### src/rtl/maze_game_sequencer_if.sv
// Controller-side bundle: start button and pointer flags in, pointer restart, overlay selects and status out.
interface maze_game_sequencer_if;
  logic       start_btn;
  logic       lim_ok;
  logic       lim_win;
  logic       ptr_reset;
  logic       play_en;
  logic       scare_on;
  logic       win_on;
  logic [2:0] state;
  logic       tick;
  logic [3:0] crash_cnt;

  modport master (
    input  start_btn, lim_ok, lim_win,
    output ptr_reset, play_en, scare_on, win_on, state, tick, crash_cnt
  );

  modport slave (
    output start_btn, lim_ok, lim_win,
    input  ptr_reset, play_en, scare_on, win_on, state, tick, crash_cnt
  );
endinterface

### src/rtl/maze_game_sequencer.sv
// Maze round controller IDLE->ARM->PLAY->SCARE/WIN->IDLE, pointer flags sampled on a prescaled tick; all outputs registered.
// Define GAME_TIMEOUT_EN to add a PLAY time limit that ends the round as a crash.
module maze_game_sequencer #(
  parameter int TICK_DIV      = 900000,
  parameter int ARM_CYCLES    = 4,
  parameter int HIT_FILTER    = 3,
  parameter int SCARE_TICKS   = 180,
  parameter int WIN_TICKS     = 120,
  parameter int TIMEOUT_TICKS = 3600
) (
  input logic                   clk,
  input logic                   reset,
  maze_game_sequencer_if.master bus
);

  localparam int DW       = (TICK_DIV > 1) ? $clog2(TICK_DIV) : 1;
  localparam int AW       = (ARM_CYCLES > 1) ? $clog2(ARM_CYCLES) : 1;
  localparam int MW       = (HIT_FILTER > 1) ? $clog2(HIT_FILTER) : 1;
  localparam int HOLD_MAX = (SCARE_TICKS > WIN_TICKS) ? SCARE_TICKS : WIN_TICKS;
  localparam int HW       = (HOLD_MAX > 1) ? $clog2(HOLD_MAX) : 1;

  localparam logic [DW-1:0] DIV_LAST   = DW'(TICK_DIV - 1);
  localparam logic [AW-1:0] ARM_LAST   = AW'(ARM_CYCLES - 1);
  localparam logic [MW-1:0] MISS_LAST  = MW'(HIT_FILTER - 1);
  localparam logic [HW-1:0] SCARE_LAST = HW'(SCARE_TICKS - 1);
  localparam logic [HW-1:0] WIN_LAST   = HW'(WIN_TICKS - 1);

`ifdef GAME_TIMEOUT_EN
  localparam int            TW      = (TIMEOUT_TICKS > 1) ? $clog2(TIMEOUT_TICKS) : 1;
  localparam logic [TW-1:0] TO_LAST = TW'(TIMEOUT_TICKS - 1);
`endif

  typedef enum logic [2:0] {
    IDLE  = 3'd0,
    ARM   = 3'd1,
    PLAY  = 3'd2,
    SCARE = 3'd3,
    WIN   = 3'd4
  } state_t;

  state_t        state_q, state_d;
  logic [2:0]    sync_q, sync_d;
  logic [DW-1:0] div_q, div_d;
  logic [AW-1:0] arm_cnt_q, arm_cnt_d;
  logic [MW-1:0] miss_cnt_q, miss_cnt_d;
  logic [HW-1:0] hold_cnt_q, hold_cnt_d;
  logic [3:0]    crash_cnt_q, crash_cnt_d;
  logic          tick_q, tick_d;
  logic          ptr_reset_q, ptr_reset_d;
  logic          play_en_q, play_en_d;
  logic          scare_on_q, scare_on_d;
  logic          win_on_q, win_on_d;
  logic          start_rise;
  logic          crash;
`ifdef GAME_TIMEOUT_EN
  logic [TW-1:0] play_tk_q, play_tk_d;
`endif

  always_comb begin
    // [0],[1] synchronise the raw button; [2] is the edge-detect history
    sync_d      = {sync_q[1:0], bus.start_btn};
    start_rise  = sync_q[1] & ~sync_q[2];
    state_d     = state_q;
    arm_cnt_d   = arm_cnt_q;
    miss_cnt_d  = miss_cnt_q;
    hold_cnt_d  = hold_cnt_q;
    crash_cnt_d = crash_cnt_q;
    crash       = 1'b0;
`ifdef GAME_TIMEOUT_EN
    play_tk_d   = play_tk_q;
`endif

    case (state_q)
      IDLE: begin
        if (start_rise) begin
          state_d   = ARM;
          arm_cnt_d = '0;
        end
      end
      ARM: begin
        if (arm_cnt_q == ARM_LAST) begin
          state_d    = PLAY;
          miss_cnt_d = '0;
          hold_cnt_d = '0;
`ifdef GAME_TIMEOUT_EN
          play_tk_d  = '0;
`endif
        end else begin
          arm_cnt_d = arm_cnt_q + AW'(1);
        end
      end
      PLAY: begin
        if (tick_q) begin
`ifdef GAME_TIMEOUT_EN
          if (play_tk_q != TO_LAST) play_tk_d = play_tk_q + TW'(1);
`endif
          if (bus.lim_win) begin
            state_d = WIN;
`ifdef GAME_TIMEOUT_EN
          end else if (play_tk_q == TO_LAST) begin
            crash = 1'b1;
`endif
          end else if (!bus.lim_ok) begin
            if (miss_cnt_q == MISS_LAST) crash = 1'b1;
            else                         miss_cnt_d = miss_cnt_q + MW'(1);
          end else begin
            miss_cnt_d = '0;
          end
        end
      end
      SCARE, WIN: begin
        if (tick_q) begin
          if (hold_cnt_q == ((state_q == SCARE) ? SCARE_LAST : WIN_LAST)) state_d = IDLE;
          else hold_cnt_d = hold_cnt_q + HW'(1);
        end
      end
      default: state_d = IDLE;
    endcase

    if (crash) begin
      state_d = SCARE;
      if (crash_cnt_q != 4'd15) crash_cnt_d = crash_cnt_q + 4'd1;
    end

    // Prescaler is parked at zero during ARM so PLAY starts on a fresh tick period
    div_d       = (state_q == ARM || div_q == DIV_LAST) ? '0 : div_q + DW'(1);
    tick_d      = (state_d != ARM) && (div_d == DIV_LAST);
    ptr_reset_d = (state_d == IDLE) || (state_d == ARM) || (state_d == SCARE);
    play_en_d   = (state_d == PLAY);
    scare_on_d  = (state_d == SCARE);
    win_on_d    = (state_d == WIN);
  end

  always_ff @(posedge clk or negedge reset) begin
    if (!reset) begin
      state_q     <= IDLE;
      sync_q      <= '0;
      div_q       <= '0;
      arm_cnt_q   <= '0;
      miss_cnt_q  <= '0;
      hold_cnt_q  <= '0;
      crash_cnt_q <= '0;
      tick_q      <= 1'b0;
      ptr_reset_q <= 1'b1;
      play_en_q   <= 1'b0;
      scare_on_q  <= 1'b0;
      win_on_q    <= 1'b0;
`ifdef GAME_TIMEOUT_EN
      play_tk_q   <= '0;
`endif
    end else begin
      state_q     <= state_d;
      sync_q      <= sync_d;
      div_q       <= div_d;
      arm_cnt_q   <= arm_cnt_d;
      miss_cnt_q  <= miss_cnt_d;
      hold_cnt_q  <= hold_cnt_d;
      crash_cnt_q <= crash_cnt_d;
      tick_q      <= tick_d;
      ptr_reset_q <= ptr_reset_d;
      play_en_q   <= play_en_d;
      scare_on_q  <= scare_on_d;
      win_on_q    <= win_on_d;
`ifdef GAME_TIMEOUT_EN
      play_tk_q   <= play_tk_d;
`endif
    end
  end

  assign bus.state     = state_q;
  assign bus.tick      = tick_q;
  assign bus.crash_cnt = crash_cnt_q;
  assign bus.ptr_reset = ptr_reset_q;
  assign bus.play_en   = play_en_q;
  assign bus.scare_on  = scare_on_q;
  assign bus.win_on    = win_on_q;

endmodule

### src/flat_wrapper.sv
// flat-port wrapper written by rule: the top's interface ports become plain ports
module maze_game_sequencer_flat 
#(
  parameter int TICK_DIV      = 900000,
  parameter int ARM_CYCLES    = 4,
  parameter int HIT_FILTER    = 3,
  parameter int SCARE_TICKS   = 180,
  parameter int WIN_TICKS     = 120,
  parameter int TIMEOUT_TICKS = 3600
)
  (clk, reset, bus_start_btn, bus_lim_ok, bus_lim_win, bus_ptr_reset, bus_play_en, bus_scare_on, bus_win_on, bus_state, bus_tick, bus_crash_cnt);
  maze_game_sequencer_if bus_i ();
  input logic clk;
  input logic reset;
  input wire logic [$bits(bus_i.start_btn)-1:0] bus_start_btn;
  input wire logic [$bits(bus_i.lim_ok)-1:0] bus_lim_ok;
  input wire logic [$bits(bus_i.lim_win)-1:0] bus_lim_win;
  output wire logic [$bits(bus_i.ptr_reset)-1:0] bus_ptr_reset;
  output wire logic [$bits(bus_i.play_en)-1:0] bus_play_en;
  output wire logic [$bits(bus_i.scare_on)-1:0] bus_scare_on;
  output wire logic [$bits(bus_i.win_on)-1:0] bus_win_on;
  output wire logic [$bits(bus_i.state)-1:0] bus_state;
  output wire logic [$bits(bus_i.tick)-1:0] bus_tick;
  output wire logic [$bits(bus_i.crash_cnt)-1:0] bus_crash_cnt;
  assign bus_i.start_btn = bus_start_btn;
  assign bus_i.lim_ok = bus_lim_ok;
  assign bus_i.lim_win = bus_lim_win;
  assign bus_ptr_reset = bus_i.ptr_reset;
  assign bus_play_en = bus_i.play_en;
  assign bus_scare_on = bus_i.scare_on;
  assign bus_win_on = bus_i.win_on;
  assign bus_state = bus_i.state;
  assign bus_tick = bus_i.tick;
  assign bus_crash_cnt = bus_i.crash_cnt;
  maze_game_sequencer #(.TICK_DIV(TICK_DIV), .ARM_CYCLES(ARM_CYCLES), .HIT_FILTER(HIT_FILTER), .SCARE_TICKS(SCARE_TICKS), .WIN_TICKS(WIN_TICKS), .TIMEOUT_TICKS(TIMEOUT_TICKS)) u_core (.clk(clk), .reset(reset), .bus(bus_i));
endmodule
### config.mk
export PLATFORM = ihp-sg13g2
export DESIGN_NAME = maze_game_sequencer_flat
export DESIGN_NICKNAME = d
export VERILOG_FILES = /design/src/rtl/maze_game_sequencer_if.sv /design/src/rtl/maze_game_sequencer.sv /design/src/flat_wrapper.sv
export SDC_FILE = /design/constraint.sdc
export NUM_CORES = 1
export LEC_CHECK = 0
export BUFFER_PORTS_ARGS = -buffer_cell sg13g2_buf_4
export CAP_MARGIN = 20
export CORE_MARGIN = 20
export CORE_UTILIZATION = 40
export CTS_CLUSTER_DIAMETER = 200
export CTS_CLUSTER_SIZE = 8
export DETAILED_ROUTE_END_ITERATION = 8
export SLEW_MARGIN = 40
export SYNTH_ARGS = -nofsm -noshare
export SYNTH_HDL_FRONTEND = slang
export SYNTH_SLANG_ARGS = --single-unit
### constraint.sdc
create_clock -name clk -period 1.5 [get_ports clk]
set_input_delay 0.15 -clock clk [delete_from_list [all_inputs] [get_ports clk]]
set_output_delay 0.15 -clock clk [all_outputs]
set_load 0.1 [all_outputs]
==> Word level (Yosys, flattened, before mapping) <==
Cells that the tools add are included.
{ "word_totals": {"ff_bits": 47, "output_inout_bits": 12} }
{ "op_classes": {"n_reduce_logical": 14, "bitwise": 2, "add_sub_neg": 5, "n_eq_ne": 23, "muxes": 28} }
{ "op_table": {"columns": ["op", "n"], "rows": [
  ["20-bit equality test, second input constant", 2],
  ["8-bit two-way mux", 4],
  ["3-bit two-way mux", 7],
  ["20-bit by 1-bit adder with 20-bit output, second input constant", 1],
  ["20-bit two-way mux", 1],
  ["8-bit case mux with 2 select lines", 1],
  ["2-bit two-way mux", 7],
  ["3-bit by 2-bit equality test with 1-bit output, second input constant", 4],
  ["3-bit case mux with 4 select lines", 1],
  ["8-bit by 1-bit adder with 8-bit output, second input constant", 1],
  ["8-bit equality test", 1],
  ["2-bit by 1-bit != test with 1-bit output, second input constant", 4],
  ["2-bit case mux with 2 select lines", 2],
  ["3-bit by 1-bit equality test with 1-bit output, second input constant", 2],
  ["3-bit equality test, second input constant", 2],
  ["3-bit logical NOT", 2],
  ["2-bit != test, second input constant", 3],
  ["2-bit nonzero test", 3],
  ["1-bit two-way mux", 5],
  ["5-bit AND reduction", 1],
  ["2-bit by 1-bit adder with 2-bit output, second input constant", 2],
  ["4-bit by 1-bit adder with 4-bit output, second input constant", 1],
  ["2-bit equality test, second input constant", 2],
  ["4-bit != test, second input constant", 1],
  ["other kinds (10)", 12]
]} }

==> Longest topological paths before layout <==
Gate-level depths: netlist of run 1.
{ "depth": {"depth_word": 10, "ltp_mapped": 7, "mapped_depth_nobuf": 5} }

==> Least setup slack after synthesis of run 1 <==
Ideal clock, no wire load.
{ "synth_timing": {"path_kind": "register -> register", "from": "register u_core.state_q[1], in the netlist u_core.bus.state[1]", "to": "register u_core.hold_cnt_q[7]", "setup_slack_ns": 0.057, "arrival_ns": 1.322, "path_stages_with_launch": 6, "n_path_buf": 0, "setup_time_ns": 0.122, "cell_sequence": "dfrbpq_1 > nand3b_1 > o21ai_1 > nand2_1 > nor4_1 > mux2_1"} }
{ "synth_via": {"elab_chain_cells": 5} }
{ "synth_lines": {"columns": ["item", "line", "source"], "rows": [
  ["from (decl)", "maze_game_sequencer.sv:41", "state_t state_q, state_d;"],
  ["from (signal assigned)", "maze_game_sequencer.sv:152", "state_q <= state_d;"],
  ["3-bit by 2-bit equality test with 1-bit output", "maze_game_sequencer.sv:73, maze_game_sequencer.sv:113", null],
  ["8-bit two-way mux", "maze_game_sequencer.sv:113", "if (hold_cnt_q == ((state_q == SCARE) ? SCARE_LAST : WIN_LAST)) state_d = IDLE;"],
  ["8-bit equality test", "maze_game_sequencer.sv:113", null],
  ["2-bit != test (no source line)", null, null],
  ["4-bit AND reduction (no source line)", null, null],
  ["to (signal assigned)", "maze_game_sequencer.sv:157", "hold_cnt_q <= hold_cnt_d;"],
  ["to (decl)", "maze_game_sequencer.sv:46", "logic [HW-1:0] hold_cnt_q, hold_cnt_d;"]
]} }
Several ways; a longest one is shown, not always the timed one.
A chain may end at the register's enable or synchronous reset.

==> Final worst setup path of run 1 <==
{ "layout_timing": {"from": "register u_core.state_q[0], in the netlist u_core.bus.state[0]", "to": "register u_core.hold_cnt_q[4]"} }
Same word-level chain as after synthesis.

==> metrics.cfg, run 1 <==
[run_status]
status = complete, no violations

[detailed_routing]
detail_route.vias_per_cell = 6.49
ant_nets = 0
drt_iter0_drc = 66
vias = 1844
drtPass1Iterations = 4
drcViolationCount = 0
wl_um = 6590
wl_per_cell_um = 23.2

[floorplanning]
fp.dieW_um = 145
start_util_pct = 42.8
ioPinCount = 17
tap_cells = 0
fp-row-count = 26
die_h_um = 145
core_um2 = 10200
dieArea_um2 = 20900

[sta]
drv_slew = 0
skew_ns = 0.00278
hold_ws_ns = 0.123
layout_min_cycle_time_ns = 1.30
period_share_pct = 86.9
max-slew-margin-rel_pct = 87.1
finalSetupTns_ns = 0
hold_viol_final = 0
setup_viol = 0
worstMarginPinSlew_ns = 0.324
rsz0062_at_grt = false
setup_ws_ns = 0.196
drv_fanout = 0
timing.fmax_mhz = 767

[logic_synthesis]
syn_area_um2 = 4380
synth_xor_area_share_pct = 5.64
synth_cell_types = 33
synth.top_cell.area_share_pct = 51.5
synth_seq_area_share_pct = 51.5
yosys.area_share.simple_pct = 28.3
synth_fp_nets = 258
yosysTopAreaCell = dfrbpq_1
synth_comb_area_leader = simple AND/OR/NAND/NOR gates
synth-main-ff-cell = dfrbpq_1
avgSynthCellArea_um2 = 17.3
synthMuxAreaShare_pct = 2.90
synth_warnings = 1
synth.ff_latch_count = 46
synthTopCellsByArea = dfrbpq_1, nor2_1, xor2_1
synth_compound_area_share_pct = 7.04
syn_inst = 253

[job]
cap_violations = 0

[worst_setup_path]
crit_arrival_ns = 1.42
regToRegStartpoint = u_core.bus.state[0]$_DFF_PN0_
cp.required_ns = 1.62
crit_path_start_kind = register
path_class = register to register
endpoint_kind = register
crit_path_start = u_core.bus.state[0]$_DFF_PN0_
crit_path_max_fanout = 8

[cts]
cts_resized = 0
cts_root_buf = buf_4
clk_pin_slew_worst_paths_ns = 0.05
cts_tree = built
clock_sinks = 46
clock_latency_ns = 0.23
cts_buffers = 9
htreeDepth = 3
clockBufferDepth = 2

[finish]
post-route-util_pct = 46.5
layout.nets = 289
synthToLayoutAreaGrowth_pct = 8.66
design_area_um2 = 4760
num_antenna_cells = 0
drive_gt1_share_pct = 11.3

[power]
power.switching_uw = 837
clkPwrFrac_pct = 15.1
pwr-share-seq_pct = 63.4
power.internal_mw = 2.37
swShare_pct = 26.1
p_per_area_nw_per_um2 = 674
ir_drop_mv = 6.28
leakage_nw = 367
p_comb_share_pct = 21.5

[global_routing]
antenna_found_initial = 0
grt_first_pass_wirelength_um = 11000
grt.busiest_layer = Metal2
grt.metal4_usage_pct = 0
track_usage_pct = 4.56
use_metal3_pct = 8.15
grt_max_degree = 9
overflow = 0
grt_pass1_vias = 1897
metal2_usage_pct = 10.3

[placed_design]
dp_hpwl_um = 4910
port_buffers = 16
post_dp_cell_area_um2 = 4600
gp_congestion = 0.516
preCtsSetupSlack_ns = 0.221

[worst_hold_path]
hold_path.class = input port to async pin

==> power by group through the flow <==
stage | registers (mW) | logic [mW] | clock network (mW)
after floorplan | 2.18 | 0.386 | 0
after global placement | 2.04 | 0.683 | 0
after detailed placement | 2.05 | 0.688 | 0
after CTS | 2.03 | 0.694 | 0.507
after global routing | 2.05 | 0.745 | 0.551
final | 2.03 | 0.689 | 0.486
==> layout by cell type, fill, tap and decap left out, types with 8 or more instances in the layout <==
cell / count
nand4_1: 10
nand2_1: 20
nand3_1: 16
nor2_1: 24
buf_4: 26
dfrbpq_1: 46
o21ai_1: 8
inv_1: 17
xor2_1: 11
buf_1: 12
==> flip-flops by register name, summed over array words and instances (netlist names) <==
signal / flops
u_core.div_q: 20
u_core.hold_cnt_q: 8
u_core.bus.crash_cnt: 4
u_core.bus.state: 3
u_core.sync_q: 3
u_core.arm_cnt_q: 2
u_core.miss_cnt_q: 2
u_core.bus.play_en: 1
u_core.bus.ptr_reset: 1
u_core.bus.scare_on: 1
u_core.bus.tick: 1
==> kinds of logic after synthesis <==
kind of cell	Yosys count
simple gates	129
flops	46
compound gates	28
buf+inv	26
xor+xnor	17
mux	7
==> routing by layer <==
layer | part of all wire [%] | wire, um | vias up
Metal3 | 49 | 3210 | 27
Metal1 | - | - | 984
Metal5 | 0 | 0 | -
Metal4 | 1.6 | 106 | 0
Metal2 | 50 | 3270 | 833
==> cell type report <==
| class | count | area, um^2 |
|---|---|---|
| Clock buffer | 9 | 131 |
| Sequential cell | 46 | 2250 |
| Timing Repair Buffer | 31 | 359 |
| Inverter | 15 | 81.6 |
| Clock inverter | 2 | 10.9 |
| Fill cell | 588 | 5480 |
| Multi-Input combinational cell | 181 | 1920 |
==> per-stage QoR <==
stage	power, mW	instances
global route	3.35	284
detailed placement	2.74	272
CTS	3.23	284
global placement	2.73	272
finish	3.21	284
floorplan	2.57	253
==> worst max-delay path, cell delays in order, from the launching register on <==
cell and delay, ns:
dfrbpq_1 0.26, nand3b_1 0.16, or4_1 0.21, a21o_1 0.14
buf_1 0.15, a221oi_1 0.17, or3_1 0.10
==> synthesized netlist by cell type, types with 3 or more instances <==
master    number
a21o_1         4
a21oi_1        6
a221oi_1       5
a22oi_1        4
and2_1         7
and3_1         5
and4_1         6
buf_1          5
buf_4          3
dfrbpq_1      46
inv_1         15
mux2_1         7
nand2_1       20
nand2b_1       7
nand3_1       16
nand4_1       10
nor2_1        24
nor2b_1        6
nor3_1         4
nor4_1         7
o21ai_1        8
or2_1          3
or3_1          5
or4_1          3
xnor2_1        6
xor2_1        11
==> path summary, 6_finish.rpt <==
check	end	slack, ns	depth (start not counted)
worst max-delay path	u_core.hold_cnt_q[4]$_DFFE_PN0P_	0.20	6
worst min register to register	u_core.sync_q[1]$_DFF_PN0_	0.20	0
worst max register to register	u_core.hold_cnt_q[4]$_DFFE_PN0P_	0.20	6
min in group clk	u_core.miss_cnt_q[1]$_DFFE_PN0P_	0.16	3
max in group asynchronous	u_core.div_q[2]$_DFF_PN0_	0.92	3
worst min-delay path	u_core.div_q[9]$_DFF_PN0_	0.12	1
==> timing repair <==
item	CTS	global route
hold buffers	1	0
endpoints found under the hold margin	1	0
setup endpoints to repair	0	0
setup buffers	0	0
(Power assumes the default switching activity.)
==> run 2: changes to the inputs <==
--- a/config.mk
+++ b/config.mk
@@ -12,6 +12,8 @@
 export CTS_CLUSTER_DIAMETER = 200
 export CTS_CLUSTER_SIZE = 8
 export DETAILED_ROUTE_END_ITERATION = 8
+export GPL_TIMING_DRIVEN = 1
+export PLACE_DENSITY = 0.54
 export SLEW_MARGIN = 40
 export SYNTH_ARGS = -nofsm -noshare
 export SYNTH_HDL_FRONTEND = slang
==> metrics.cfg, run 2 (synthesis results as in run 1) <==
[power]
swShare_pct = 26.2
leakage_nw = 364
pwr-share-seq_pct = 62.9
p_per_area_nw_per_um2 = 674
power.internal_mw = 2.37
power.switching_uw = 842
p_comb_share_pct = 21.7
clkPwrFrac_pct = 15.4
total_power_mw = 3.21
ir_drop_mv = 7.23

[cts]
post-cts-setup-buffer-count = 0
cts_tree = built
clock_latency_ns = 0.23
clock_sinks = 46
cts_buffers = 9
cts_root_buf = buf_4
clk_pin_slew_worst_paths_ns = 0.04
clockBufferDepth = 2
htreeDepth = 3

[run_status]
status = complete, no violations

[floorplanning]
core_um2 = 10200
ioPinCount = 17
die_h_um = 145
dieArea_um2 = 20900
tap_cells = 0
fp-row-count = 26
start_util_pct = 42.8
fp.dieW_um = 145

[detailed_routing]
drt_iter0_drc = 78
ant_nets = 0
detail_route.vias_per_cell = 6.43
wl_per_cell_um = 23.8
drtPass1Iterations = 4
drcViolationCount = 0
wl_um = 6800
metal3_length_um = 3230
wl_metal4_um = 48
routed.top_layer = Metal4
drt-metal2-wl_um = 3520
vias = 1840

[worst_setup_path]
worst-r2r-cell-count = 5
cp_cell_sequence = nand3b_1 > o21ai_1 > nand2_1 > nor4_1 > mux2_1
crit_arrival_ns = 1.47
max_stage_delay_ns = 0.27
critPathSlowestCell = nor4_1
crit_path_start_kind = register
endpoint_kind = register
path_class = register to register
crit_path_max_fanout = 8
cp.required_ns = 1.62

[finish]
drive_gt1_share_pct = 11.2
synthToLayoutAreaGrowth_pct = 9.00
layout_commonest_cell = dfrbpq_1
largest_register_ffs = 20
mostFrequentLayoutCells = dfrbpq_1, buf_4, nor2_1
layout.nets = 291
fillers = 597
design_area_um2 = 4770
num_antenna_cells = 0
top_register = u_core.div_q

[global_routing]
grt_pass1_vias = 1942
grt_max_degree = 9
track_usage_pct = 4.70
grt_first_pass_wirelength_um = 11300
overflow = 0
antenna_found_initial = 0

[sta]
max-slew-margin-rel_pct = 88.6
drv_fanout = 0
worstMarginPinSlew_ns = 0.286
rsz0062_at_grt = false
drv_slew = 0
setup_ws_ns = 0.150
finalSetupTns_ns = 0
setup_viol = 0
skew_ns = 0.00663
layout_min_cycle_time_ns = 1.35
hold_viol_final = 0
period_share_pct = 90.0
timing.fmax_mhz = 741

[placed_design]
preCtsSetupSlack_ns = 0.179
dp_hpwl_um = 5140
gp_congestion = 0.481
port_buffers = 16
post_dp_cell_area_um2 = 4610

[worst_hold_path]
hold_path.class = input port to async pin

[job]
cap_violations = 0

## run 2: power groups by stage
stage | registers, mW | logic [mW] | clock network (mW)
floorplan | 2.18 | 0.386 | 0
CTS | 2.02 | 0.708 | 0.510
global placement | 2.04 | 0.703 | 0
global route | 2.04 | 0.766 | 0.552
finish | 2.02 | 0.699 | 0.494
detailed placement | 2.04 | 0.707 | 0
## run 2: layer usage
metal | track usage [%] | vias to the layer above
Metal1 | - | 983
Metal2 | 11.2 | 841
Metal3 | 7.99 | 16
Metal4 | 0 | 0
Metal5 | 0 | -
## run 2: final cells by class
| class | count | area, um^2 | area share [%] |
|---|---|---|---|
| inverters | 15 | 81.6 | 1.71 |
| repair buffers | 33 | 374 | 7.84 |
| clock buffers | 9 | 131 | 2.74 |
| multi-input cells | 181 | 1920 | 40.2 |
| clock inverters | 2 | 10.9 | 0.228 |
| flip-flops and latches | 46 | 2250 | 47.2 |
## run 2: worst paths after layout
| check | startpoint | to | slack (ns) |
|---|---|---|---|
| worst max-delay path | u_core.bus.state[2]$_DFF_PN0_ | u_core.hold_cnt_q[7]$_DFFE_PN0P_ | 0.15 |
| worst min-delay path | reset | u_core.miss_cnt_q[0]$_DFFE_PN0P_ | 0.13 |
| worst max register to register | u_core.bus.state[2]$_DFF_PN0_ | u_core.hold_cnt_q[7]$_DFFE_PN0P_ | 0.15 |
| worst min register to register | u_core.sync_q[0]$_DFF_PN0_ | u_core.sync_q[1]$_DFF_PN0_ | 0.20 |
| max in group asynchronous | reset | u_core.hold_cnt_q[5]$_DFFE_PN0P_ | 0.92 |
| min in group clk | bus_lim_ok | u_core.miss_cnt_q[1]$_DFFE_PN0P_ | 0.16 |
## run 2: through the flow
| step | util [%] | cells | hold slack, ns |
|---|---|---|---|
| 2_1_floorplan | - | 253 | 0.182 |
| 3_3_place_gp | 45.1 | 274 | 0.185 |
| 3_5_place_dp | 45.1 | 274 | 0.187 |
| 4_1_cts | 46.6 | 286 | 0.127 |
| 5_1_grt | 46.6 | 286 | 0.111 |
| 6_report | 46.6 | 286 | 0.130 |
## run 2: timing repair
| action | in CTS | in global routing |
|---|---|---|
| hold buffers | 1 | 0 |
| gates resized for setup | 0 | 0 |
| endpoints found under the hold margin | 1 | 0 |
## run 2: critical path: cells and delay by family (launching register included)
family,cells,cell delay [ns]
AOI/OAI and AO/OA,1,0.09
and+or+nand+nor,3,0.69
muxes,1,0.21
DFF,1,0.25
==> run 3: changes to the inputs <==
--- a/config.mk
+++ b/config.mk
@@ -13,7 +13,7 @@
 export CTS_CLUSTER_SIZE = 8
 export DETAILED_ROUTE_END_ITERATION = 8
 export GPL_TIMING_DRIVEN = 1
-export PLACE_DENSITY = 0.54
+export PLACE_DENSITY = 0.56
 export SLEW_MARGIN = 40
 export SYNTH_ARGS = -nofsm -noshare
 export SYNTH_HDL_FRONTEND = slang
==> metrics.cfg, run 3 (synthesis results as in run 1) <==
[detailed_routing]
wl_per_cell_um = 23.9
drtPass1Iterations = 4
drt_iter0_drc = 90
wl_um = 6880
ant_nets = 0
detail_route.vias_per_cell = 6.35
vias = 1828
drcViolationCount = 0

[finish]
top_register = u_core.div_q
largest_register_ffs = 20
num_antenna_cells = 0
synthToLayoutAreaGrowth_pct = 9.20
layout.nets = 293
drive_gt1_share_pct = 11.1
layout_commonest_cell = dfrbpq_1
mostFrequentLayoutCells = dfrbpq_1, buf_4, nor2_1

[power]
power.switching_uw = 830
clkPwrFrac_pct = 15.1
p_per_area_nw_per_um2 = 671
ir_drop_mv = 4.46
power.internal_mw = 2.37
pwr-share-seq_pct = 63.3
leakage_nw = 358
p_comb_share_pct = 21.7
swShare_pct = 25.9

[sta]
period_share_pct = 88.9
drv_slew = 0
skew_ns = 0.00603
finalSetupTns_ns = 0
setup_viol = 0
drv_fanout = 0
layout_min_cycle_time_ns = 1.33
timing.fmax_mhz = 750
max-slew-margin-rel_pct = 88.6
hold_viol_final = 0
worstMarginPinSlew_ns = 0.287
rsz0062_at_grt = false
hold_ws_ns = 0.115

[floorplanning]
ioPinCount = 17
dieArea_um2 = 20900
tap_cells = 0
core_um2 = 10200
fp.dieW_um = 145
fp-row-count = 26
die_h_um = 145
start_util_pct = 42.8

[worst_setup_path]
path_class = register to register
crit_path_max_fanout = 8
endpoint_kind = register
crit_path_start_kind = register
cp.required_ns = 1.62
crit_arrival_ns = 1.45

[cts]
htreeDepth = 3
cts_root_buf = buf_4
clockBufferDepth = 2
cts_tree = built
clock_latency_ns = 0.23
clk_pin_slew_worst_paths_ns = 0.05
cts_buffers = 9
clock_sinks = 46
cts_resized = 0

[global_routing]
antenna_found_initial = 0
grt_max_degree = 9
grt_first_pass_wirelength_um = 11300
track_usage_pct = 4.68
overflow = 0
grt_pass1_vias = 1919

[worst_hold_path]
hold_path.class = input port to async pin

[placed_design]
gp_congestion = 0.482
port_buffers = 16
dp_hpwl_um = 5210

[run_status]
status = complete, no violations

[job]
cap_violations = 0

==> run 3: timing repair <==
item,in CTS,in global routing
endpoints found under the hold margin,1,0
hold buffers,1,0
setup buffers,0,0
==> run 3: path summary, 6_finish.rpt <==
path,start,slack [ns],cells after the start,endpoint
worst max-delay path,u_core.bus.state[2]$_DFF_PN0_,0.17,6,u_core.hold_cnt_q[4]$_DFFE_PN0P_
worst min-delay path,reset,0.12,1,u_core.bus.crash_cnt[1]$_DFFE_PN0P_
worst max register to register,u_core.bus.state[2]$_DFF_PN0_,0.17,6,u_core.hold_cnt_q[4]$_DFFE_PN0P_
worst min register to register,u_core.sync_q[0]$_DFF_PN0_,0.20,0,u_core.sync_q[1]$_DFF_PN0_
max in group asynchronous,reset,0.93,3,u_core.div_q[0]$_DFF_PN0_
min in group clk,bus_lim_ok,0.15,3,u_core.miss_cnt_q[1]$_DFFE_PN0P_
==> run 3: area by class of cell <==
type                       instances  area [um^2]
multi-input combinational        181         1920
timing repair buffer              35          383
sequential                        46         2250
clock inverter                     2         10.9
inverter                          15         81.6
clock buffer                       9          131
fill                             617         5460
==> run 3: power by group through the flow <==
stage | Combinational, mW | Sequential (mW) | Clock [mW]
final | 0.694 | 2.03 | 0.483
after floorplan | 0.386 | 2.18 | 0
after global routing | 0.758 | 2.05 | 0.545
after detailed placement | 0.700 | 2.05 | 0
after CTS | 0.706 | 2.03 | 0.503
after global placement | 0.702 | 2.05 | 0
==> run 3: layer usage <==
layer	vias up	track usage (%)	wire, um
Metal5	-	0	0
Metal4	0	0	75
Metal3	17	7.94	3220
Metal2	821	11.2	3580
Metal1	990	-	-
==> run 3: stage by stage <==
stage	power [mW]	instances	utilization (%)	cell area, um^2	setup WS (ns)
CTS	3.24	288	46.7	4780	0.159
global placement	2.75	276	45.1	4620	0.161
finish	3.20	288	46.7	4780	0.166
global route	3.35	288	46.7	4780	0.0373
detailed placement	2.75	276	45.1	4620	0.175
floorplan	2.57	253	-	4380	0.0565
==> run 3: worst max-delay path, cell delays in order, from the launching register on <==
cell      delay [ns]
dfrbpq_1        0.26
nand3b_1        0.18
or4_1           0.22
a21o_1          0.15
buf_1           0.15
a221oi_1        0.17
or3_1           0.10
